--- src/rtl/regfile_writeback.sv ---
// Register-file writeback stage: ALU, link and formatted load results, one in flight at a time.
// Build option: define REGFILE_WB_FORWARD_EN to forward the WRITE-cycle value to the decode stage.
module regfile_writeback (
  input  logic        clock,
  input  logic        reset,
  input  logic        in_valid,
  output logic        in_ready,
  input  logic [4:0]  in_rd,
  input  logic [1:0]  in_wb_sel,
  input  logic [31:0] in_alu_result,
  input  logic [31:0] in_pc,
  input  logic [2:0]  in_funct3,
  input  logic [1:0]  in_byte_off,
  input  logic        mem_rvalid,
  input  logic [31:0] mem_rdata,
  output logic        RegWrite,
  output logic [4:0]  rd,
  output logic [31:0] write_data,
  input  logic [4:0]  rs1,
  input  logic [4:0]  rs2,
  output logic        hazard1,
  output logic        hazard2,
  output logic        fwd_valid1,
  output logic        fwd_valid2,
  output logic [31:0] fwd_data1,
  output logic [31:0] fwd_data2
);

  typedef enum logic [1:0] {IDLE, WAIT_MEM, WRITE} state_t;

  localparam logic [1:0] SEL_ALU  = 2'b00;
  localparam logic [1:0] SEL_LOAD = 2'b01;
  localparam logic [1:0] SEL_LINK = 2'b10;

  state_t      state_q, state_d;
  logic        pend_valid_q, pend_valid_d;
  logic [4:0]  pend_rd_q, pend_rd_d;
  logic [4:0]  rd_q, rd_d;
  logic [31:0] wdata_q, wdata_d;
  logic [2:0]  funct3_q, funct3_d;
  logic [1:0]  off_q, off_d;

  function automatic logic [31:0] load_format(input logic [2:0] f3,
                                              input logic [1:0] off,
                                              input logic [31:0] w);
    logic [7:0]  b;
    logic [15:0] h;
    case (off)
      2'd0:    b = w[7:0];
      2'd1:    b = w[15:8];
      2'd2:    b = w[23:16];
      default: b = w[31:24];
    endcase
    h = off[1] ? w[31:16] : w[15:0];
    case (f3)
      3'b000:  load_format = {{24{b[7]}}, b};
      3'b100:  load_format = {24'd0, b};
      3'b001:  load_format = {{16{h[15]}}, h};
      3'b101:  load_format = {16'd0, h};
      default: load_format = w;
    endcase
  endfunction

  always_comb begin
    state_d      = state_q;
    pend_valid_d = pend_valid_q;
    pend_rd_d    = pend_rd_q;
    rd_d         = rd_q;
    wdata_d      = wdata_q;
    funct3_d     = funct3_q;
    off_d        = off_q;
    case (state_q)
      IDLE: begin
        if (in_valid) begin
          case (in_wb_sel)
            SEL_ALU, SEL_LINK: begin
              if (in_rd != 5'd0) begin
                rd_d         = in_rd;
                wdata_d      = (in_wb_sel == SEL_ALU) ? in_alu_result : in_pc + 32'd4;
                pend_valid_d = 1'b1;
                pend_rd_d    = in_rd;
                state_d      = WRITE;
              end
            end
            SEL_LOAD: begin
              // A load to x0 still has to consume its memory response.
              rd_d         = in_rd;
              funct3_d     = in_funct3;
              off_d        = in_byte_off;
              pend_valid_d = (in_rd != 5'd0);
              pend_rd_d    = in_rd;
              state_d      = WAIT_MEM;
            end
            default: ;
          endcase
        end
      end
      WAIT_MEM: begin
        if (mem_rvalid) begin
          if (rd_q != 5'd0) begin
            wdata_d = load_format(funct3_q, off_q, mem_rdata);
            state_d = WRITE;
          end else begin
            state_d = IDLE;
          end
        end
      end
      WRITE: begin
        pend_valid_d = 1'b0;
        state_d      = IDLE;
      end
      default: state_d = IDLE;
    endcase
  end

  always_ff @(posedge clock or posedge reset) begin
    if (reset) begin
      state_q      <= IDLE;
      pend_valid_q <= 1'b0;
      pend_rd_q    <= 5'd0;
      rd_q         <= 5'd0;
      wdata_q      <= 32'd0;
      funct3_q     <= 3'd0;
      off_q        <= 2'd0;
    end else begin
      state_q      <= state_d;
      pend_valid_q <= pend_valid_d;
      pend_rd_q    <= pend_rd_d;
      rd_q         <= rd_d;
      wdata_q      <= wdata_d;
      funct3_q     <= funct3_d;
      off_q        <= off_d;
    end
  end

  assign in_ready   = (state_q == IDLE);
  assign RegWrite   = (state_q == WRITE);
  assign rd         = rd_q;
  assign write_data = wdata_q;

  logic pend_hit1, pend_hit2;
  assign pend_hit1 = pend_valid_q && (rs1 != 5'd0) && (pend_rd_q == rs1);
  assign pend_hit2 = pend_valid_q && (rs2 != 5'd0) && (pend_rd_q == rs2);

`ifdef REGFILE_WB_FORWARD_EN
  assign fwd_valid1 = (state_q == WRITE) && (rs1 != 5'd0) && (rs1 == rd_q);
  assign fwd_valid2 = (state_q == WRITE) && (rs2 != 5'd0) && (rs2 == rd_q);
  assign fwd_data1  = fwd_valid1 ? wdata_q : 32'd0;
  assign fwd_data2  = fwd_valid2 ? wdata_q : 32'd0;
  assign hazard1    = pend_hit1 && !fwd_valid1;
  assign hazard2    = pend_hit2 && !fwd_valid2;
`else
  assign fwd_valid1 = 1'b0;
  assign fwd_valid2 = 1'b0;
  assign fwd_data1  = 32'd0;
  assign fwd_data2  = 32'd0;
  assign hazard1    = pend_hit1;
  assign hazard2    = pend_hit2;
`endif

endmodule

--- config.mk ---
export PLATFORM = ihp-sg13g2
export DESIGN_NAME = regfile_writeback
export DESIGN_NICKNAME = d
export VERILOG_FILES = /design/src/rtl/regfile_writeback.sv
export SDC_FILE = /design/constraint.sdc
export NUM_CORES = 1
export LEC_CHECK = 0
export BUFFER_PORTS_ARGS = -buffer_cell sg13g2_buf_1
export CORE_ASPECT_RATIO = 0.8
export CORE_MARGIN = 22
export CORE_UTILIZATION = 40
export DETAILED_ROUTE_END_ITERATION = 8
export PLACE_DENSITY = 0.7
export SKIP_CTS_REPAIR_TIMING = 1
export SYNTH_ARGS = -nofsm -noshare
export SYNTH_HDL_FRONTEND = slang
export SYNTH_SLANG_ARGS = --single-unit
--- constraint.sdc ---
create_clock -name clock -period 1.6 [get_ports clock]
set_input_delay 0.32 -clock clock [delete_from_list [all_inputs] [get_ports clock]]
set_output_delay 0.32 -clock clock [all_outputs]
set_load 0.01 [all_outputs]
==> summary.txt, run 1 <==
area delta synth->final - 23.4%
Metal4 wire length - 945 um
final worst-path setup slack - 0.101 ns
final slew viol count - 0
CP Buf/Inv Count - 2
MaxCap Viol Count - 0
Syn Inst Count - 525
PortBufs - 162
vias - 4,279
CP Data Arrival Time - 1.56 ns
Layout Skew - 0.00381 ns
n_diodes - 0
Hold EP - write_data[22]$_DFFE_PP0P_
Metal2 wire length - 10,700 um
Die H - 162 um
DRC viols - 0
H-tree levels - 3
R2R setup slack - 0.11 ns
slew margin rel. - 82.2%
synthesized area per cell - 13.2 sq um
reg2reg path depth - 4
actual slew at the worst max-slew pin - 0.446 ns
clock sinks - 45
post-DR vias/cell - 5.87
HP Start - write_data[22]$_DFFE_PP0P_
final WL - 23,000 um
CP endpoint kind - flip-flop
Total Nets Final - 850
initial antenna violation count - 0
fraction of layout cells with a size suffix above 1 - 3.57%
grt ovf - 0
Tap Count - 0
die area - 30,900 sq um
wire length of the first global-routing pass - 33,600 um
Yosys cell types - 35
clk buf depth - 2
pwr dens - 495 nW/um^2
Final ANT Viol Nets - 0
All-Layer GR Usage - 9.84%
Pre-Repair DR Iteration Count - 4
Synth Register Bits - 45
WL/cell - 31.5 um
Seq/Total Area, Yosys - 31.8%
top routing layer used - Metal4
synthesized area - 6940 sq um
# rows - 30
Slowest-stage cell, CP - nor4_1
RSZ-0062 raised after global routing - no
critical path class - in -> reg
CORE AREA - 16,700 sq um
dpl ws - -0.0714 ns
Design Area, Final - 8560 sq um
max-fanout violation count - 0
Final Hold Fails - 0
Starting DRT DRC Count - 268
critical path's top delay family - simple AND/OR/NAND/NOR gates
status - complete, no violations
CP Cell Sequence - buf_1 -> nand4_1 -> buf_1 -> nor4_1 -> nand4_1 -> mux2_1 -> a22oi_1 -> mux2_1
detailed placement HPWL - 20,100 um
critical path startpoint category - input pin
CTS Buf Count - 9
initial core utilization - 41.7%
Hold WC Path Type - reg -> reg
Critical Path RT - 1.66 ns
Fmax - 667 MHz
I/O pin count - 229
Primary FF master, synth - dfrbpq_1
dpl cell area - 8340 sq um
Max FO, Critical Path - 7
LEAKAGE - 0.535 uW
yosys warns - 1
largest stage delay on the critical path - 0.26 ns
Critical R2R Launch - state_q[0]$_DFFE_PP0P_
hold path cells - 2
R2R Path End - write_data[9]$_DFFE_PP0P_
Die W - 191 um
Metal3 Routed Length - 11,300 um
Worst-path clk slew - 0.04 ns
worst skew pair latency - 0.18 ns
routability cong. - 0.588
Final Cycle Share - 93.7%
Root Buffer - buf_8
final setup fails - 0
CTS tree - done
largest net degree at the start of global routing - 9
maximum VDD drop - 0.00796 V
Min Clock Period, post-route - 1.50 ns
vias in the first global route - 4,523
worst min-delay path: stages, from the launching register on:
cell and delay (ns):
dfrbpq_1 0.17, nand2_1 0.03, o21ai_1 0.04
layout make-up:
| class | instances | area [sq um] |
|---|---|---|
| multi-input combinational | 360 | 3830 |
| fill | 1035 | 8090 |
| sequential | 45 | 2200 |
| clock buffer | 9 | 212 |
| clock inverter | 3 | 16.3 |
| timing repair buffer | 226 | 1710 |
| inverter | 20 | 112 |
| tie | 66 | 479 |
power breakdown:
| part | switching (uW) | total (uW) | internal [uW] |
|---|---|---|---|
| clock network | 316 | 736 | 419 |
| registers | 176 | 2160 | 1990 |
| logic | 781 | 1340 | 557 |
| total | 1270 | 4240 | 2960 |
how the worst max path moves through the flow:
stage	start	end	slack [ns]	cells after the start
2_1_floorplan	in_pc[5]	write_data[19]$_DFFE_PP0P_	0.15	7
3_3_place_gp	in_pc[5]	write_data[26]$_DFFE_PP0P_	0.01	8
3_5_place_dp	in_pc[5]	write_data[26]$_DFFE_PP0P_	-0.07	8
4_1_cts	in_pc[5]	write_data[10]$_DFFE_PP0P_	0.12	8
5_1_grt	in_pc[5]	write_data[10]$_DFFE_PP0P_	0.004	8
6_report	in_pc[5]	write_data[26]$_DFFE_PP0P_	0.10	8
per-stage QoR:
stage / util, % / cells / setup TNS [ns] / hold WS (ns) / total power, uW
after floorplan: - / 590 / 0 / 0.286 / 2970
after global placement: 50.0 / 717 / 0 / 0.274 / 3450
after detailed placement: 50.0 / 717 / -0.196 / 0.275 / 3490
after CTS: 51.4 / 729 / 0 / 0.283 / 4230
after global routing: 51.4 / 729 / 0 / 0.299 / 4440
final: 51.4 / 729 / 0 / 0.278 / 4240
logic make-up after synthesis:
| group | Yosys count | synth area share, % |
|---|---|---|
| buf+inv | 119 | 12.9 |
| flops | 45 | 31.8 |
| xor+xnor | 29 | 6.07 |
| mux | 22 | 6.04 |
| other cells | 1 | 0.105 |
| simple gates | 167 | 21.3 |
| compound gates | 142 | 21.8 |
per-layer routing:
| layer | up-vias | GRT usage [%] |
|---|---|---|
| Metal5 | - | 0 |
| Metal4 | 0 | 0.580 |
| Metal3 | 125 | 17.1 |
| Metal2 | 1999 | 22.3 |
| Metal1 | 2155 | - |
synth_stat cells, types with 2 or more instances:
cell      number  share of area [%]
nor3_1        17                2.2
mux2_1        21                5.5
nand2b_1      10                1.3
nor2_1        44                4.6
nor2b_1       10                1.3
a221oi_1      17                3.6
buf_2          8                1.0
dfrbpq_1      45                 32
inv_1         18                1.4
nand3_1       16                2.1
nand4_1        7                1.1
nand3b_1       3               0.55
and3_1         2               0.37
and2_1         6               0.78
o21ai_1       45                5.9
a21o_1        26                4.8
xor2_1        12                2.5
buf_4          5                1.0
a22oi_1       20                3.1
or3_1          2               0.37
and4_1         4               0.84
nand2_1       31                3.2
nor4_1         6               0.94
xnor2_1       17                3.6
or2_1          5               0.65
inv_2          2               0.21
buf_1         85                8.9
a21oi_1       34                4.4
state kept, by name, summed over array words and instances (netlist names):
name and count:
rd 5, pend_valid_q 1, off_q 2, write_data 32
funct3_q 3, state_q 2
cells in the final DEF, fill, tap and decap left out, drive strengths merged, types with 18 or more instances in the layout:
cell type	synthesis	layout
dfrbpq	45	45
a22oi	20	20
tielo	1	66
a21oi	34	34
nor3	18	18
a21o	26	26
o21ai	45	45
nand2	31	31
nor2	45	45
buf	99	235
mux2	21	21
inv	20	23
Note: power is estimated with default switching activity, not from simulation.
==> inputs of run 2 (changes only) <==
--- a/config.mk
+++ b/config.mk
@@ -8,9 +8,9 @@
 export BUFFER_PORTS_ARGS = -buffer_cell sg13g2_buf_1
 export CORE_ASPECT_RATIO = 0.8
 export CORE_MARGIN = 22
-export CORE_UTILIZATION = 40
+export CORE_UTILIZATION = 48
 export DETAILED_ROUTE_END_ITERATION = 8
-export PLACE_DENSITY = 0.7
+export PLACE_DENSITY = 0.82
 export SKIP_CTS_REPAIR_TIMING = 1
 export SYNTH_ARGS = -nofsm -noshare
 export SYNTH_HDL_FRONTEND = slang
==> summary.txt, run 2 (same netlist as run 1, synthesis figures left out) <==
Die W - 178 um
Max FO, Critical Path - 5
routability cong. - 0.603
area delta synth->final - 23.1%
Layout Skew - 0.0132 ns
CTS Buf Count - 9
dpl ws - -0.00692 ns
number of flip-flops in the largest register - 32
critical path class - reg -> out
CP endpoint kind - primary output
Metal2 wire length - 10,600 um
Min Clock Period, post-route - 1.46 ns
Overall Power - 4010 uW
# rows - 28
Pre-Repair DR Iteration Count - 4
Final Hold Fails - 0
grt ovf - 0
fraction of layout cells with a size suffix above 1 - 3.67%
Final Cycle Share - 91.0%
LEAKAGE - 0.384 uW
R2R setup slack - 0.20 ns
final setup fails - 0
Total Nets Final - 856
Placed Instances - 723
actual slew at the worst max-slew pin - 0.378 ns
final worst-path setup slack - 0.145 ns
CORE AREA - 14,200 sq um
clock sinks - 45
commonest non-fill, non-tap cell in the layout - buf_1
MaxCap Viol Count - 0
reg2reg path depth - 7
maximum VDD drop - 0.00936 V
Hold WC Path Type - in -> reg
Metal3 Routed Length - 10,800 um
clk buf depth - 2
WL/cell - 30.4 um
pwr dens - 469 nW/um^2
PortBufs - 162
Hold EP - state_q[0]$_DFFE_PP0P_
status - complete, no violations
CP Data Arrival Time - 1.14 ns
DRC viols - 0
most frequent cells in the layout - 219 x buf_1, 66 x tielo, 45 x o21ai_1, 45 x dfrbpq_1, 44 x nor2_1
max-fanout violation count - 0
vias in the first global route - 4,449
RSZ-0062 raised after global routing - no
Final Core Density - 60.3%
Final ANT Viol Nets - 0
hold path cells - 2
largest net degree at the start of global routing - 9
detailed placement HPWL - 19,500 um
die area - 27,000 sq um
All-Layer GR Usage - 10.8%
R2R Path End - write_data[17]$_DFFE_PP0P_
Metal4 wire length - 895 um
worst skew pair latency - 0.25 ns
Starting DRT DRC Count - 303
slew margin rel. - 84.9%
critical path startpoint category - flip-flop
Fmax - 687 MHz
final slew viol count - 0
final WL - 22,400 um
Layout Cells excl Fill - 735
Critical R2R Launch - off_q[1]$_DFFE_PP0P_
I/O pin count - 229
initial antenna violation count - 0
H-tree levels - 3
Root Buffer - buf_4
setup TNS - 0 ns
Worst-path clk slew - 0.04 ns
wire length of the first global-routing pass - 32,200 um
CTS tree - done
n_diodes - 0
initial core utilization - 49.0%
post-DR vias/cell - 5.95
vias - 4,371
Critical Path RT - 1.28 ns
HP Start - mem_rvalid
Tap Count - 0
Die H - 152 um
## run 2: stage by stage
step | instance area [sq um] | hold slack, ns
floorplan | 7410 | 0.286
global placement | 8390 | 0.273
detailed placement | 8400 | 0.277
CTS | 8540 | 0.249
global route | 8540 | 0.247
finish | 8540 | 0.253
## run 2: cell type report
| type | count | area [sq um] |
|---|---|---|
| Sequential cell | 45 | 2200 |
| Tie cell | 66 | 479 |
| Clock buffer | 9 | 131 |
| Inverter | 20 | 112 |
| Timing Repair Buffer | 232 | 1770 |
| Multi-Input combinational cell | 360 | 3830 |
| Fill cell | 805 | 5630 |
| Clock inverter | 3 | 16.3 |
## run 2: critical path: stages (launching register included)
cell and delay (ns):
dfrbpq_1 0.23, nor3_1 0.23, nor2b_1 0.17, nor3_1 0.06, a21oi_1 0.08, nor2_1 0.04, buf_1 0.09
## run 2: worst max-delay path by stage
| stage | start | to | slack, ns | cells past startpoint |
|---|---|---|---|---|
| CTS | rd[3]$_DFFE_PP0P_ | hazard1 | 0.15 | 6 |
| detailed placement | in_pc[4] | write_data[29]$_DFFE_PP0P_ | -0.007 | 9 |
| finish | rd[3]$_DFFE_PP0P_ | hazard1 | 0.14 | 6 |
| global route | rd[3]$_DFFE_PP0P_ | hazard1 | 0.08 | 6 |
| global placement | in_pc[5] | write_data[31]$_DFFE_PP0P_ | 0.03 | 10 |
| floorplan | in_pc[5] | write_data[19]$_DFFE_PP0P_ | 0.15 | 7 |
## run 2: layer usage
layer	track usage [%]	up-vias	part of all wire, %
Metal5	0	-	0.22
Metal1	-	2170	-
Metal3	18.6	178	48
Metal2	25.1	2019	47
Metal4	0.115	4	4.0
## run 2: power by group
part           internal, uW  switching [uW]  total [uW]
registers              1980             176        2160
clock network           213             282         496
logic                   566             792        1360
==> inputs of run 3 (changes only) <==
--- a/config.mk
+++ b/config.mk
@@ -8,9 +8,10 @@
 export BUFFER_PORTS_ARGS = -buffer_cell sg13g2_buf_1
 export CORE_ASPECT_RATIO = 0.8
 export CORE_MARGIN = 22
-export CORE_UTILIZATION = 48
+export CORE_UTILIZATION = 49
+export CTS_BUF_LIST = sg13g2_buf_8
 export DETAILED_ROUTE_END_ITERATION = 8
-export PLACE_DENSITY = 0.82
+export PLACE_DENSITY = 0.84
 export SKIP_CTS_REPAIR_TIMING = 1
 export SYNTH_ARGS = -nofsm -noshare
 export SYNTH_HDL_FRONTEND = slang
==> summary.txt, run 3 (same netlist as run 1, synthesis figures left out) <==
most frequent cells in the layout - 215 x buf_1, 66 x tielo, 45 x o21ai_1, 45 x dfrbpq_1, 44 x nor2_1
initial core utilization - 51.1%
final slew viol count - 0
Final Hold Fails - 0
max-fanout violation count - 0
Final Cycle Share - 92.3%
I/O pin count - 229
critical path class - in -> reg
CP Data Arrival Time - 1.53 ns
Overall Power - 4240 uW
area taken by multi-input logic gates - 3830 sq um
vias in the first global route - 4,266
Metal2 wire length - 11,200 um
H-tree levels - 3
detailed placement HPWL - 19,400 um
LEAKAGE - 0.356 uW
slew margin rel. - 81.8%
status - complete, no violations
Pre-Repair DR Iteration Count - 4
initial antenna violation count - 0
Critical Path RT - 1.65 ns
final setup fails - 0
clock sinks - 45
All-Layer GR Usage - 10.9%
critical path startpoint category - input pin
Fill cells - 728
Fmax - 677 MHz
clk buf depth - 2
Hold WC Path Type - reg -> reg
DRC viols - 0
Metal4 wire length - 1060 um
worst skew pair latency - 0.17 ns
final WL - 22,100 um
Die W - 177 um
RSZ-0062 raised after global routing - no
routability cong. - 0.627
Total Nets Final - 849
area delta synth->final - 23.3%
Layout Cells excl Fill - 728
commonest non-fill, non-tap cell in the layout - buf_1
CTS tree - done
MaxCap Viol Count - 0
CORE AREA - 13,600 sq um
Design Area, Final - 8550 sq um
Placed Instances - 716
Metal3 Routed Length - 9860 um
fraction of layout cells with a size suffix above 1 - 3.30%
Max FO, Critical Path - 7
Root Buffer - buf_8
CP endpoint kind - flip-flop
Reg area - 2200 sq um
PortBufs - 162
CTS Buf Count - 9
Final Core Density - 63.0%
Layout Skew - 0.00370 ns
number of flip-flops in the largest register - 32
Min Clock Period, post-route - 1.48 ns
Starting DRT DRC Count - 367
wire length of the first global-routing pass - 31,700 um
Final ANT Viol Nets - 0
Die H - 150 um
# rows - 27
vias - 4,259
pwr dens - 495 nW/um^2
n_diodes - 0
post-DR vias/cell - 5.85
dpl cell area - 8320 sq um
die area - 26,600 sq um
grt ovf - 0
maximum VDD drop - 0.00782 V
WL/cell - 30.4 um
actual slew at the worst max-slew pin - 0.455 ns
largest net degree at the start of global routing - 9
Tap Count - 0
Worst-path clk slew - 0.03 ns
[run 3: changes by cell type in the layout (fill, tap and decap cells not counted), sizes merged]
cell and delta:
buf -7
[run 3: path summary, 6_finish.rpt]
kind / startpoint / endpoint / slack (ns) / cells after the start
worst min-delay path: write_data[15]$_DFFE_PP0P_ / write_data[15]$_DFFE_PP0P_ / 0.28 / 2
min in group asynchronous: reset / write_data[5]$_DFFE_PP0P_ / 0.56 / 2
worst max-delay path: in_pc[5] / write_data[10]$_DFFE_PP0P_ / 0.12 / 8
worst max register to register: state_q[0]$_DFFE_PP0P_ / write_data[13]$_DFFE_PP0P_ / 0.18 / 6
worst min register to register: write_data[15]$_DFFE_PP0P_ / write_data[15]$_DFFE_PP0P_ / 0.28 / 2
max in group asynchronous: reset / write_data[25]$_DFFE_PP0P_ / 0.75 / 4
[run 3: where the power goes]
group | switching [uW] | internal (uW) | total, uW
sequential | 176 | 1990 | 2160
combinational | 790 | 558 | 1350
clock | 305 | 419 | 724
[run 3: through the flow]
| step | TNS [ns] | hold slack [ns] | setup slack (ns) |
|---|---|---|---|
| after global placement | 0 | 0.274 | 0.0336 |
| after CTS | 0 | 0.284 | 0.159 |
| after detailed placement | -0.123 | 0.276 | -0.0305 |
| final | 0 | 0.283 | 0.123 |
| after global routing | 0 | 0.296 | 0.0343 |
| after floorplan | 0 | 0.286 | 0.150 |
[run 3: worst max-delay path, stage by stage]
cell,delay [ns]
buf_1,0.06
nand4_1,0.19
buf_1,0.18
nor2_1,0.18
nand3_1,0.16
xor2_1,0.13
a221oi_1,0.18
mux2_1,0.13
[run 3: layer usage]
layer	global-route usage, %	part of all wire, %
Metal2	27.3	51
Metal3	17.2	45
Metal4	0.316	4.8
Metal5	0	0.081
[run 3: layout make-up]
cell class                 count  area share, %
timing repair buffer         225           19.9
inverter                      20           1.32
clock inverter                 3          0.191
clock buffer                   9           2.48
multi-input combinational    360           44.8
tie                           66           5.60
sequential                    45           25.8
